**config.mk**
```make
export PLATFORM = ihp-sg13g2
export DESIGN_NAME = id_stage
export DESIGN_NICKNAME = d
export VERILOG_FILES = /design/src/rtl/id_stage.sv
export SDC_FILE = /design/constraint.sdc
export NUM_CORES = 2
export LEC_CHECK = 0
export BUFFER_PORTS_ARGS = -buffer_cell sg13g2_buf_2
export CAP_MARGIN = 20
export CORE_ASPECT_RATIO = 1.5
export CORE_MARGIN = 18
export CORE_UTILIZATION = 60
export DETAILED_ROUTE_END_ITERATION = 8
export GPL_ROUTABILITY_DRIVEN = 0
export PLACE_DENSITY = 0.81
export SETUP_SLACK_MARGIN = 0.3
export SLEW_MARGIN = 20
export SYNTH_ARGS = -nofsm -noshare
export SYNTH_HDL_FRONTEND = slang
export SYNTH_SLANG_ARGS = --single-unit
```
**constraint.sdc**
```tcl
create_clock -name clk -period 25.2 [get_ports clk]
set_input_delay 1.26 -clock clk [delete_from_list [all_inputs] [get_ports clk]]
set_output_delay 1.26 -clock clk [all_outputs]
set_load 0.01 [all_outputs]
```
**src/rtl/id_stage.sv**
```systemverilog
// Instruction-decode stage: register file, field decode, sign extension,
// load-use hazard detection and the registered ID/EX bundle.
module id_stage #(
  parameter int NREG = 32,
  parameter int XLEN = 32
) (
  input  logic            clk,
  input  logic            rst,
  input  logic            i_valid,
  input  logic [XLEN-1:0] i_pc,
  input  logic [31:0]     i_instr,
  input  logic            i_flush,
  input  logic            ex_ld,
  input  logic [4:0]      ex_rd,
  input  logic            wb_en,
  input  logic [4:0]      wb_addr,
  input  logic [XLEN-1:0] wb_data,
  output logic            o_stall,
  output logic            o_valid,
  output logic [XLEN-1:0] o_pc,
  output logic [5:0]      o_op,
  output logic [4:0]      o_rd,
  output logic [XLEN-1:0] o_rs1_val,
  output logic [XLEN-1:0] o_rs2_val,
  output logic [XLEN-1:0] o_imm,
  output logic [XLEN-1:0] o_br_tgt,
  output logic            o_wr_en,
  output logic            o_ld,
  output logic            o_st,
  output logic            o_br,
  output logic            o_jmp,
  output logic            o_illegal
);

  localparam logic [5:0] OP_NOP  = 6'h00;
  localparam logic [5:0] OP_ADD  = 6'h01;
  localparam logic [5:0] OP_SUB  = 6'h02;
  localparam logic [5:0] OP_AND  = 6'h03;
  localparam logic [5:0] OP_OR   = 6'h04;
  localparam logic [5:0] OP_ADDI = 6'h08;
  localparam logic [5:0] OP_LW   = 6'h10;
  localparam logic [5:0] OP_SW   = 6'h11;
  localparam logic [5:0] OP_BEQ  = 6'h18;
  localparam logic [5:0] OP_JMP  = 6'h19;

  logic [XLEN-1:0] r_regs [NREG];

  logic [5:0]      w_op;
  logic [4:0]      w_rd, w_rs1, w_rs2;
  logic            w_wr, w_ld, w_st, w_br, w_jmp, w_illegal, w_uses_rs2;
  logic [XLEN-1:0] w_imm, w_br_tgt, w_rs1_val, w_rs2_val;
  logic            w_haz, w_issue;

  assign w_op  = i_instr[31:26];
  assign w_rd  = i_instr[25:21];
  assign w_rs1 = i_instr[20:16];
  // Stores carry their data register in the rd slot.
  assign w_rs2 = (w_op == OP_SW) ? i_instr[25:21] : i_instr[15:11];

  // NOTE: every always_comb output gets a default first so no path infers a latch.
  always_comb begin
    w_wr       = 1'b0;
    w_ld       = 1'b0;
    w_st       = 1'b0;
    w_br       = 1'b0;
    w_jmp      = 1'b0;
    w_illegal  = 1'b0;
    w_uses_rs2 = 1'b0;
    case (w_op)
      OP_NOP: ;
      OP_ADD, OP_SUB, OP_AND, OP_OR: begin
        w_wr       = 1'b1;
        w_uses_rs2 = 1'b1;
      end
      OP_ADDI: w_wr = 1'b1;
      OP_LW: begin
        w_wr = 1'b1;
        w_ld = 1'b1;
      end
      OP_SW: begin
        w_st       = 1'b1;
        w_uses_rs2 = 1'b1;
      end
      OP_BEQ: begin
        w_br       = 1'b1;
        w_uses_rs2 = 1'b1;
      end
      OP_JMP:  w_jmp = 1'b1;
      default: w_illegal = 1'b1;
    endcase
  end

  assign w_imm    = w_jmp ? {{(XLEN-26){i_instr[25]}}, i_instr[25:0]}
                          : {{(XLEN-16){i_instr[15]}}, i_instr[15:0]};
  assign w_br_tgt = i_pc + (w_imm << 2);

  // Write-through lets an instruction see the value being written back this cycle.
  assign w_rs1_val = (w_rs1 == 5'd0)                 ? '0      :
                     (wb_en && (wb_addr == w_rs1))   ? wb_data : r_regs[w_rs1];
  assign w_rs2_val = (w_rs2 == 5'd0)                 ? '0      :
                     (wb_en && (wb_addr == w_rs2))   ? wb_data : r_regs[w_rs2];

  assign w_haz   = i_valid && ex_ld && (ex_rd != 5'd0) &&
                   ((ex_rd == w_rs1) || (w_uses_rs2 && (ex_rd == w_rs2)));
  assign o_stall = w_haz && !i_flush && !rst;
  assign w_issue = i_valid && !i_flush && !w_haz;

  // NOTE: the register file is reset explicitly because all architectural
  // registers must read zero after reset; this rules out a RAM macro.
  always_ff @(posedge clk or posedge rst) begin
    if (rst) begin
      for (int i = 0; i < NREG; i++) r_regs[i] <= '0;
    end else if (wb_en && (wb_addr != 5'd0)) begin
      r_regs[wb_addr] <= wb_data;
    end
  end

  // NOTE: sequential state uses non-blocking assignments so every register
  // samples pre-edge values regardless of statement order.
  always_ff @(posedge clk or posedge rst) begin
    if (rst) begin
      o_valid   <= 1'b0;
      o_pc      <= '0;
      o_op      <= '0;
      o_rd      <= '0;
      o_rs1_val <= '0;
      o_rs2_val <= '0;
      o_imm     <= '0;
      o_br_tgt  <= '0;
      o_wr_en   <= 1'b0;
      o_ld      <= 1'b0;
      o_st      <= 1'b0;
      o_br      <= 1'b0;
      o_jmp     <= 1'b0;
      o_illegal <= 1'b0;
    end else begin
      o_valid   <= w_issue;
      o_pc      <= i_pc;
      o_op      <= w_op;
      o_rd      <= w_rd;
      o_rs1_val <= w_rs1_val;
      o_rs2_val <= w_rs2_val;
      o_imm     <= w_imm;
      o_br_tgt  <= w_br_tgt;
      o_wr_en   <= w_issue && w_wr && (w_rd != 5'd0);
      o_ld      <= w_issue && w_ld;
      o_st      <= w_issue && w_st;
      o_br      <= w_issue && w_br;
      o_jmp     <= w_issue && w_jmp;
      o_illegal <= w_issue && w_illegal;
    end
  end

endmodule

```
**ihp-sg13g2_excerpts/config.mk**
```make
# Some lines of ihp-sg13g2/config.mk
# The design's config.mk overrides what is set with ?=.
export DONT_USE_CELLS += \
sg13g2_lgcp_1 \
sg13g2_sighold \
sg13g2_slgcp_1 \
sg13g2_dfrbp_2
export IO_PLACER_V ?= Metal2
export IO_PLACER_H ?= Metal3
export MIN_ROUTING_LAYER    ?= Metal2
export MAX_ROUTING_LAYER    ?= Metal5
```
**ihp-sg13g2_excerpts/tech.lef**
```lef
# Some lines of ihp-sg13g2/lef/sg13g2_tech.lef
LAYER Metal2
  TYPE ROUTING ;
  DIRECTION VERTICAL ;
  PITCH 0.48 ;
  WIDTH 0.20 ;
END Metal2
LAYER Metal3
  TYPE ROUTING ;
  DIRECTION HORIZONTAL ;
  PITCH 0.42 ;
  WIDTH 0.20 ;
END Metal3
LAYER Metal4
  TYPE ROUTING ;
  DIRECTION VERTICAL ;
  PITCH 0.48 ;
  WIDTH 0.20 ;
END Metal4
LAYER Metal5
  TYPE ROUTING ;
  DIRECTION HORIZONTAL ;
  PITCH 0.42 ;
  WIDTH 0.20 ;
END Metal5
# Some lines of ihp-sg13g2/lef/sg13g2_stdcell.lef
SITE CoreSite
  CLASS CORE ;
  SIZE 0.48 BY 3.78 ;
END CoreSite
```
**ihp-sg13g2_excerpts/setRC.tcl**
```tcl
# Some lines of ihp-sg13g2/setRC.tcl
# Resistance in kohm and capacitance in pF, per um of wire. Final timing uses extracted values instead.
set_layer_rc -layer Metal2 -resistance 2.53519E-03 -capacitance 1.69121E-04
set_layer_rc -layer Metal3 -resistance 1.54329E-03 -capacitance 1.82832E-04
set_layer_rc -layer Metal4 -resistance 6.31424E-04 -capacitance 1.66454E-04
set_layer_rc -layer Metal5 -resistance 6.84051E-04 -capacitance 8.57431E-05
set_wire_rc -signal -resistance 2.07259E-03 -capacitance 1.73072E-04
set_wire_rc -clock -resistance 2.48603E-03 -capacitance 1.44812E-04
```
**ihp-sg13g2_excerpts/cells.lib**
```liberty
/* Excerpt of the cell library that the flow read, with its values unchanged. Cells: for some kinds
   of gate, the type with the most instances after synthesis. Some cells of the worst setup path
   after synthesis are included. Delay tables are given for some arcs of that path. Further tables
   are examples, with their first few index points only. Everything else is left out. */
/* ihp-sg13g2/lib/sg13g2_stdcell_typ_1p20V_25C.lib */
library (sg13g2_stdcell_typ_1p20V_25C) {
  delay_model : table_lookup;
  capacitive_load_unit (1,pf);
  leakage_power_unit : "1pW";
  time_unit : "1ns";
  voltage_unit : "1V";
  input_threshold_pct_fall : 50;
  input_threshold_pct_rise : 50;
  nom_temperature : 25;
  nom_voltage : 1.2;
  output_threshold_pct_fall : 50;
  output_threshold_pct_rise : 50;
  slew_lower_threshold_pct_fall : 20;
  slew_lower_threshold_pct_rise : 20;
  slew_upper_threshold_pct_fall : 80;
  slew_upper_threshold_pct_rise : 80;
  operating_conditions (sg13g2_stdcell_typ_1p20V_25C) {
    process : 1;
    temperature : 25;
    voltage : 1.2;
  }
  power_lut_template (POWER_7x7ds1) {
    variable_1 : input_transition_time;
    variable_2 : total_output_net_capacitance;
  }
  lu_table_template (TIMING_DELAY_7x7ds1) {
    variable_1 : input_net_transition;
    variable_2 : total_output_net_capacitance;
  }
  power_lut_template (passive_POWER_7x1ds1) {
    variable_1 : input_transition_time;
  }
  cell (sg13g2_buf_1) {
    area : 7.2576;
    cell_leakage_power : 110.317;
    pin (X) {
      direction : "output";
      function : "A";
    }
    pin (A) {
      direction : "input";
      capacitance : 0.00226339;
    }
  }
  cell (sg13g2_buf_2) {
    area : 9.072;
    pin (X) {
      direction : "output";
      function : "A";
      timing () {
        related_pin : "A";
        timing_sense : positive_unate;
        timing_type : combinational;
        cell_fall (TIMING_DELAY_7x7ds1) {
          index_1 ("0.0186, 0.0966, 0.174, 0.3294, 0.6408, 1.263, 2.5074");
          index_2 ("0.001, 0.0468, 0.078, 0.1296, 0.216, 0.36, 0.6");
          values ( \
            "0.0610477, 0.122568, 0.157706, 0.215185, 0.311077, 0.470558, 0.736255", \
            "0.0973287, 0.160149, 0.195372, 0.252816, 0.348678, 0.508213, 0.773823", \
            "0.121182, 0.185907, 0.221283, 0.278717, 0.374545, 0.533945, 0.799671", \
            "0.154834, 0.224317, 0.259635, 0.317004, 0.4127, 0.572011, 0.837483", \
            "0.200369, 0.278554, 0.314848, 0.371552, 0.466412, 0.625818, 0.890958", \
            "0.25536, 0.348347, 0.386094, 0.442896, 0.537948, 0.696205, 0.961124", \
            "0.323575, 0.436744, 0.478766, 0.539276, 0.635419, 0.794093, 1.05872" \
          );
        }
      }
    }
    pin (A) {
      direction : "input";
      capacitance : 0.00261926;
    }
  }
  cell (sg13g2_dfrbpq_1) {
    area : 48.9888;
    cell_leakage_power : 510.516;
    pin (Q) {
      direction : "output";
      function : "IQ";
    }
    pin (CLK) {
      direction : "input";
      capacitance : 0.00276968;
      internal_power () {
        rise_power (passive_POWER_7x1ds1) {
          index_1 ("0.0186, 0.0966");
          values ( \
            "0.0110468, 0.0106605" \
          );
        }
      }
    }
    pin (D) {
      direction : "input";
      capacitance : 0.00141962;
    }
    pin (RESET_B) {
      direction : "input";
      capacitance : 0.00508666;
    }
    ff (IQ,IQN) {
      clear : "RESET_B'";
      clocked_on : "CLK";
      next_state : "D";
    }
  }
  cell (sg13g2_mux2_1) {
    area : 18.144;
    cell_leakage_power : 246.339;
    pin (X) {
      direction : "output";
      function : "(!S*A0)+(S*A1)";
      internal_power () {
        related_pin : "S";
        rise_power (POWER_7x7ds1) {
          index_1 ("0.0186, 0.0966");
          index_2 ("0.001, 0.0234, 0.039");
          values ( \
            "0.00907677, 0.00945737, 0.00948487", \
            "0.00898543, 0.00934673, 0.00940513" \
          );
        }
      }
    }
    pin (A0) {
      direction : "input";
      capacitance : 0.00278055;
    }
    pin (A1) {
      direction : "input";
      capacitance : 0.00288461;
    }
    pin (S) {
      direction : "input";
      capacitance : 0.00505031;
    }
  }
  cell (sg13g2_nand2b_2) {
    area : 14.5152;
    pin (Y) {
      direction : "output";
      function : "!(!A_N*B)";
      timing () {
        related_pin : "A_N";
        timing_sense : positive_unate;
        timing_type : combinational;
        cell_fall (TIMING_DELAY_7x7ds1) {
          index_1 ("0.0186, 0.0966, 0.174, 0.3294, 0.6408, 1.263, 2.5074");
          index_2 ("0.001, 0.0468, 0.078, 0.1296, 0.216, 0.36, 0.6");
          values ( \
            "0.0842136, 0.188233, 0.254974, 0.364938, 0.548765, 0.855287, 1.36588", \
            "0.122387, 0.226631, 0.293458, 0.40356, 0.587554, 0.894106, 1.40512", \
            "0.148539, 0.254066, 0.320917, 0.431082, 0.615266, 0.92166, 1.43262", \
            "0.18721, 0.295218, 0.362141, 0.472347, 0.656424, 0.963047, 1.47398", \
            "0.240283, 0.354225, 0.421262, 0.53126, 0.715459, 1.02227, 1.53309", \
            "0.305728, 0.43165, 0.497936, 0.608675, 0.79228, 1.09934, 1.60973", \
            "0.386684, 0.53154, 0.601177, 0.71073, 0.894434, 1.20021, 1.71059" \
          );
        }
      }
    }
    pin (A_N) {
      direction : "input";
      capacitance : 0.00219968;
    }
    pin (B) {
      direction : "input";
      capacitance : 0.00561566;
    }
  }
}
```
# Cells and area after synthesis, for the excerpt's cell types
synth_cell_usage:
  columns: ["lib_cell", "count", "area_um2"]
  rows:
  - ["mux2_1", 1255, 22770.7]
  - ["dfrbpq_1", 1162, 56925.0]
  - ["buf_1", 488, 3541.7]
  - ["buf_2", 37, 335.7]
  - ["nand2b_2", 1, 14.5]
  - ["types not in the excerpt (29)", 1294, 27067.3]
  - ["total", 4237, 110654.9]

# Worst setup path after synthesis, arc by arc
# No wires, ideal clock.
synth_launch:
  path_kind: "input-to-output"
  port_arrival_ns: 1.2600
synth_arcs:
  columns: ["lib_cell", "arc", "edge_in_out", "input_slew_ns", "load_pF", "arc_delay_ns"]
  rows:
  - ["buf_8", "A->X", "fall->fall", 0.0000, 0.0167, 0.0597]
  - ["nand2b_2", "A_N->Y", "fall->fall", 0.0213, 0.0084, 0.1024]
  - ["buf_8", "A->X", "fall->fall", 0.0411, 0.0199, 0.0804]
  - ["or4_1", "C->X", "fall->fall", 0.0238, 0.0026, 0.1740]
  - ["buf_2", "A->X", "fall->fall", 0.0407, 0.0281, 0.1080]
  - ["mux2_1", "S->X", "fall->rise", 0.0554, 0.0023, 0.1352]
  - ["buf_1", "A->X", "rise->rise", 0.0318, 0.0302, 0.1402]
  - ["xnor2_1", "B->Y", "rise->rise", 0.1312, 0.0031, 0.1164]
  - ["nand4_1", "B->Y", "rise->fall", 0.0745, 0.0025, 0.1017]
  - ["or4_1", "B->X", "fall->fall", 0.0722, 0.0030, 0.2073]
  - ["a21oi_1", "A2->Y", "fall->rise", 0.0421, 0.0052, 0.0883]
  - ["inv_1", "A->Y", "rise->fall", 0.0742, 0.0028, 0.0398]
  - ["nor3_1", "C->Y", "fall->rise", 0.0261, 0.0100, 0.1383]
synth_path_end:
  t_arrival_ns: 2.7516
  t_required_ns: 23.9400
  setup_slack_ns: 21.1884

==> impl_metrics.ini <==
[clock_network]
clockBufferDepth = 4
cts_hold_buf = 0
clk_latency_ns = 0.43
cts.clk_slew.worst_paths_ns = 0.02
clkSinkCount = 1162
cts.htree.levels = 5
cts_resized = 0
cts-root-buf = buf_16
cts_tree = done
cts_buffers = 195
postCtsSetupRepairBufs = 0

[power]
ir_drop_mv = 0.557
total_power_mw = 5.62
p_per_area_nw_per_um2 = 45.3
power_leakage_nw = 4750

[timing]
drv_fanout = 1
timing.hold.ws_ns = 0.326
max_freq_mhz = 205
finalSetupTns_ns = 0
hold_viol_final = 0
slew_headroom_pct = 36.7
worst_pin_slew_ns = 1.59
timing.final.ws_setup_ns = 20.32
skew_ns = 0.0215
maxSlewViolCount = 0
finalSetupViolCount = 0
rsz0062_at_grt = no
layout_worst_path_cycle_share_pct = 19.4
period_minus_slack_ns = 4.88

[global_route]
grt_util_all_layers_pct = 14.2
grt_pass1_vias = 40400
grt_overflow_total = 0
grt_start_max_net_pins = 17
antenna_found_initial = 0
grt_pass1_wl_um = 354000

[synth]
ys.flop_type = dfrbpq_1
synth_area_leaders = dfrbpq_1 (51%), mux2_1 (21%), mux4_1 (18%)
synth_top_area_cell = dfrbpq_1
yosys_warnings = 1
netlist.area_leader.share_pct = 51.4
yosys_register_bits = 1162
syn_nets = 4349
avgSynthCellArea_um2 = 26.1
synth_area_um2 = 111000
synth_seq_area_share_pct = 51.4
synthCells = 4237
synth_most_common_cell = mux2_1
ys_top_cells_by_count = mux2_1 (1,255), dfrbpq_1 (1,162), mux4_1 (512), buf_1 (488), nor2_1 (154)
ys_types = 34

[place]
dp_hpwl_um = 178000
dp_slack_ns = 20.03
place_inst = 4725
port_buffers = 290
dpl_cell_area_um2 = 114000

[finish]
drive_gt1_share_pct = 10.3
finalInstanceArea_um2 = 124000
multi_input_area_um2 = 49300
nFillCells = 7252
layout-area-overhead-vs-synth_pct = 12.1
fin_util_pct = 67.8
instances_no_fill = 4935
seqCellArea_um2 = 56900
layout.nets = 5034
antenna_cells = 0

[route]
wirelength_um = 247000
dr.pass1.iters = 5
wl_per_cell_um = 50.0
antenna_left = 0
viasPerCell = 8.08
drt_first_iter_violations = 3049
via_count = 39900
drc_errors = 0

[floorplanning]
start_util_pct = 60.5
pin_count = 291
coreArea_um2 = 183000
die_w_um = 387
die_area_um2 = 217000
rows = 138
taps = 0
die_h_um = 562

[critical_path]
arrival_ns = 5.18
crit_required_ns = 25.50
criticalPathCategory = input pin to flop
start_kind = input pin
worstPathMaxFanout = 8
crit_path_end_kind = flop

[status]
outcome = finished with violations
violations = fanout limit

[hold_path]
hp-class = flop to flop

[flow_run]
cap_viol_max_count = 0
critical path, cell delays in order:
cell,delay (ns)
buf_2,0.09
nand2b_2,0.16
or4_1,0.33
mux2_1,0.21
buf_1,0.25
buf_1,0.34
buf_1,0.33
buf_1,0.35
buf_1,0.39
buf_1,0.34
buf_1,0.36
mux4_1,0.33
mux2_1,0.13
mux4_1,0.18
nor2_1,0.06
nor3_1,0.05
final cells by class:
type	count	share of cell area, %
repair buffers	1028	6.44
multi-input cells	2485	39.7
inverters	50	0.221
clock buffers	210	7.68
flip-flops and latches	1162	45.9
routing by layer:
layer   track usage (%)  vias to the layer above  routed length (µm)
Metal1                -                    18700                   -
Metal2             34.5                    19700              126000
Metal3             22.5                     1457              108000
Metal4             1.04                       14               12500
Metal5                0                        -                 122
placed cells by master, fill, tap and decap left out, types with 4 or more instances in the layout:
master,netlist,final
a21o_1,18,18
a21oi_1,57,57
a221oi_1,38,38
a22oi_1,45,45
and2_1,7,7
buf_1,488,738
buf_16,0,210
buf_2,37,290
dfrbpq_1,1162,1162
inv_1,49,49
mux2_1,1255,1255
mux4_1,512,512
nand2_1,58,58
nand2b_1,18,18
nand3_1,11,11
nand3b_1,5,5
nand4_1,6,6
nor2_1,154,154
nor2b_1,47,47
nor3_1,83,83
nor4_1,14,14
o21ai_1,57,57
or2_1,11,11
or3_1,4,4
xnor2_1,49,49
xor2_1,24,24
sequential cells by signal (all words and copies together) (netlist names), 5 cells and up:
name	cells
o_br_tgt	32
o_imm	26
o_op	6
o_pc	30
o_rd	5
o_rs1_val	32
o_rs2_val	32
r_regs	992
report_power, final:
group	internal, mW	switching (mW)
registers	2.95	0.175
logic	0.431	0.268
clock network	1.21	0.580
cells by family after synthesis:
logic type / after synthesis / synth area share, %
AOI/OAI and AO/OA: 216 / 2.09
xor gates and xnor gates: 73 / 0.958
buffers and inverters: 590 / 4.01
DFF: 1162 / 51.4
muxes: 1767 / 38.2
and+or+nand+nor: 429 / 3.28
path summary, 6_finish.rpt:
path	startpoint	end	slack, ns	cells past startpoint
setup / recovery	i_instr[27]	o_rs2_val[18]$_DFF_PP0_	20.32	16
hold / removal	r_regs[706]$_DFFE_PP0P_	r_regs[706]$_DFFE_PP0P_	0.33	1
setup reg to reg	r_regs[512]$_DFFE_PP0P_	o_rs2_val[0]$_DFF_PP0_	23.95	5
hold reg to reg	r_regs[706]$_DFFE_PP0P_	r_regs[706]$_DFFE_PP0P_	0.33	1
max in group asynchronous	rst	r_regs[74]$_DFFE_PP0P_	21.73	12
min in group asynchronous	rst	o_rd[0]$_DFF_PP0_	1.09	2
No activity file was read; power rests on OpenSTA's default activity.
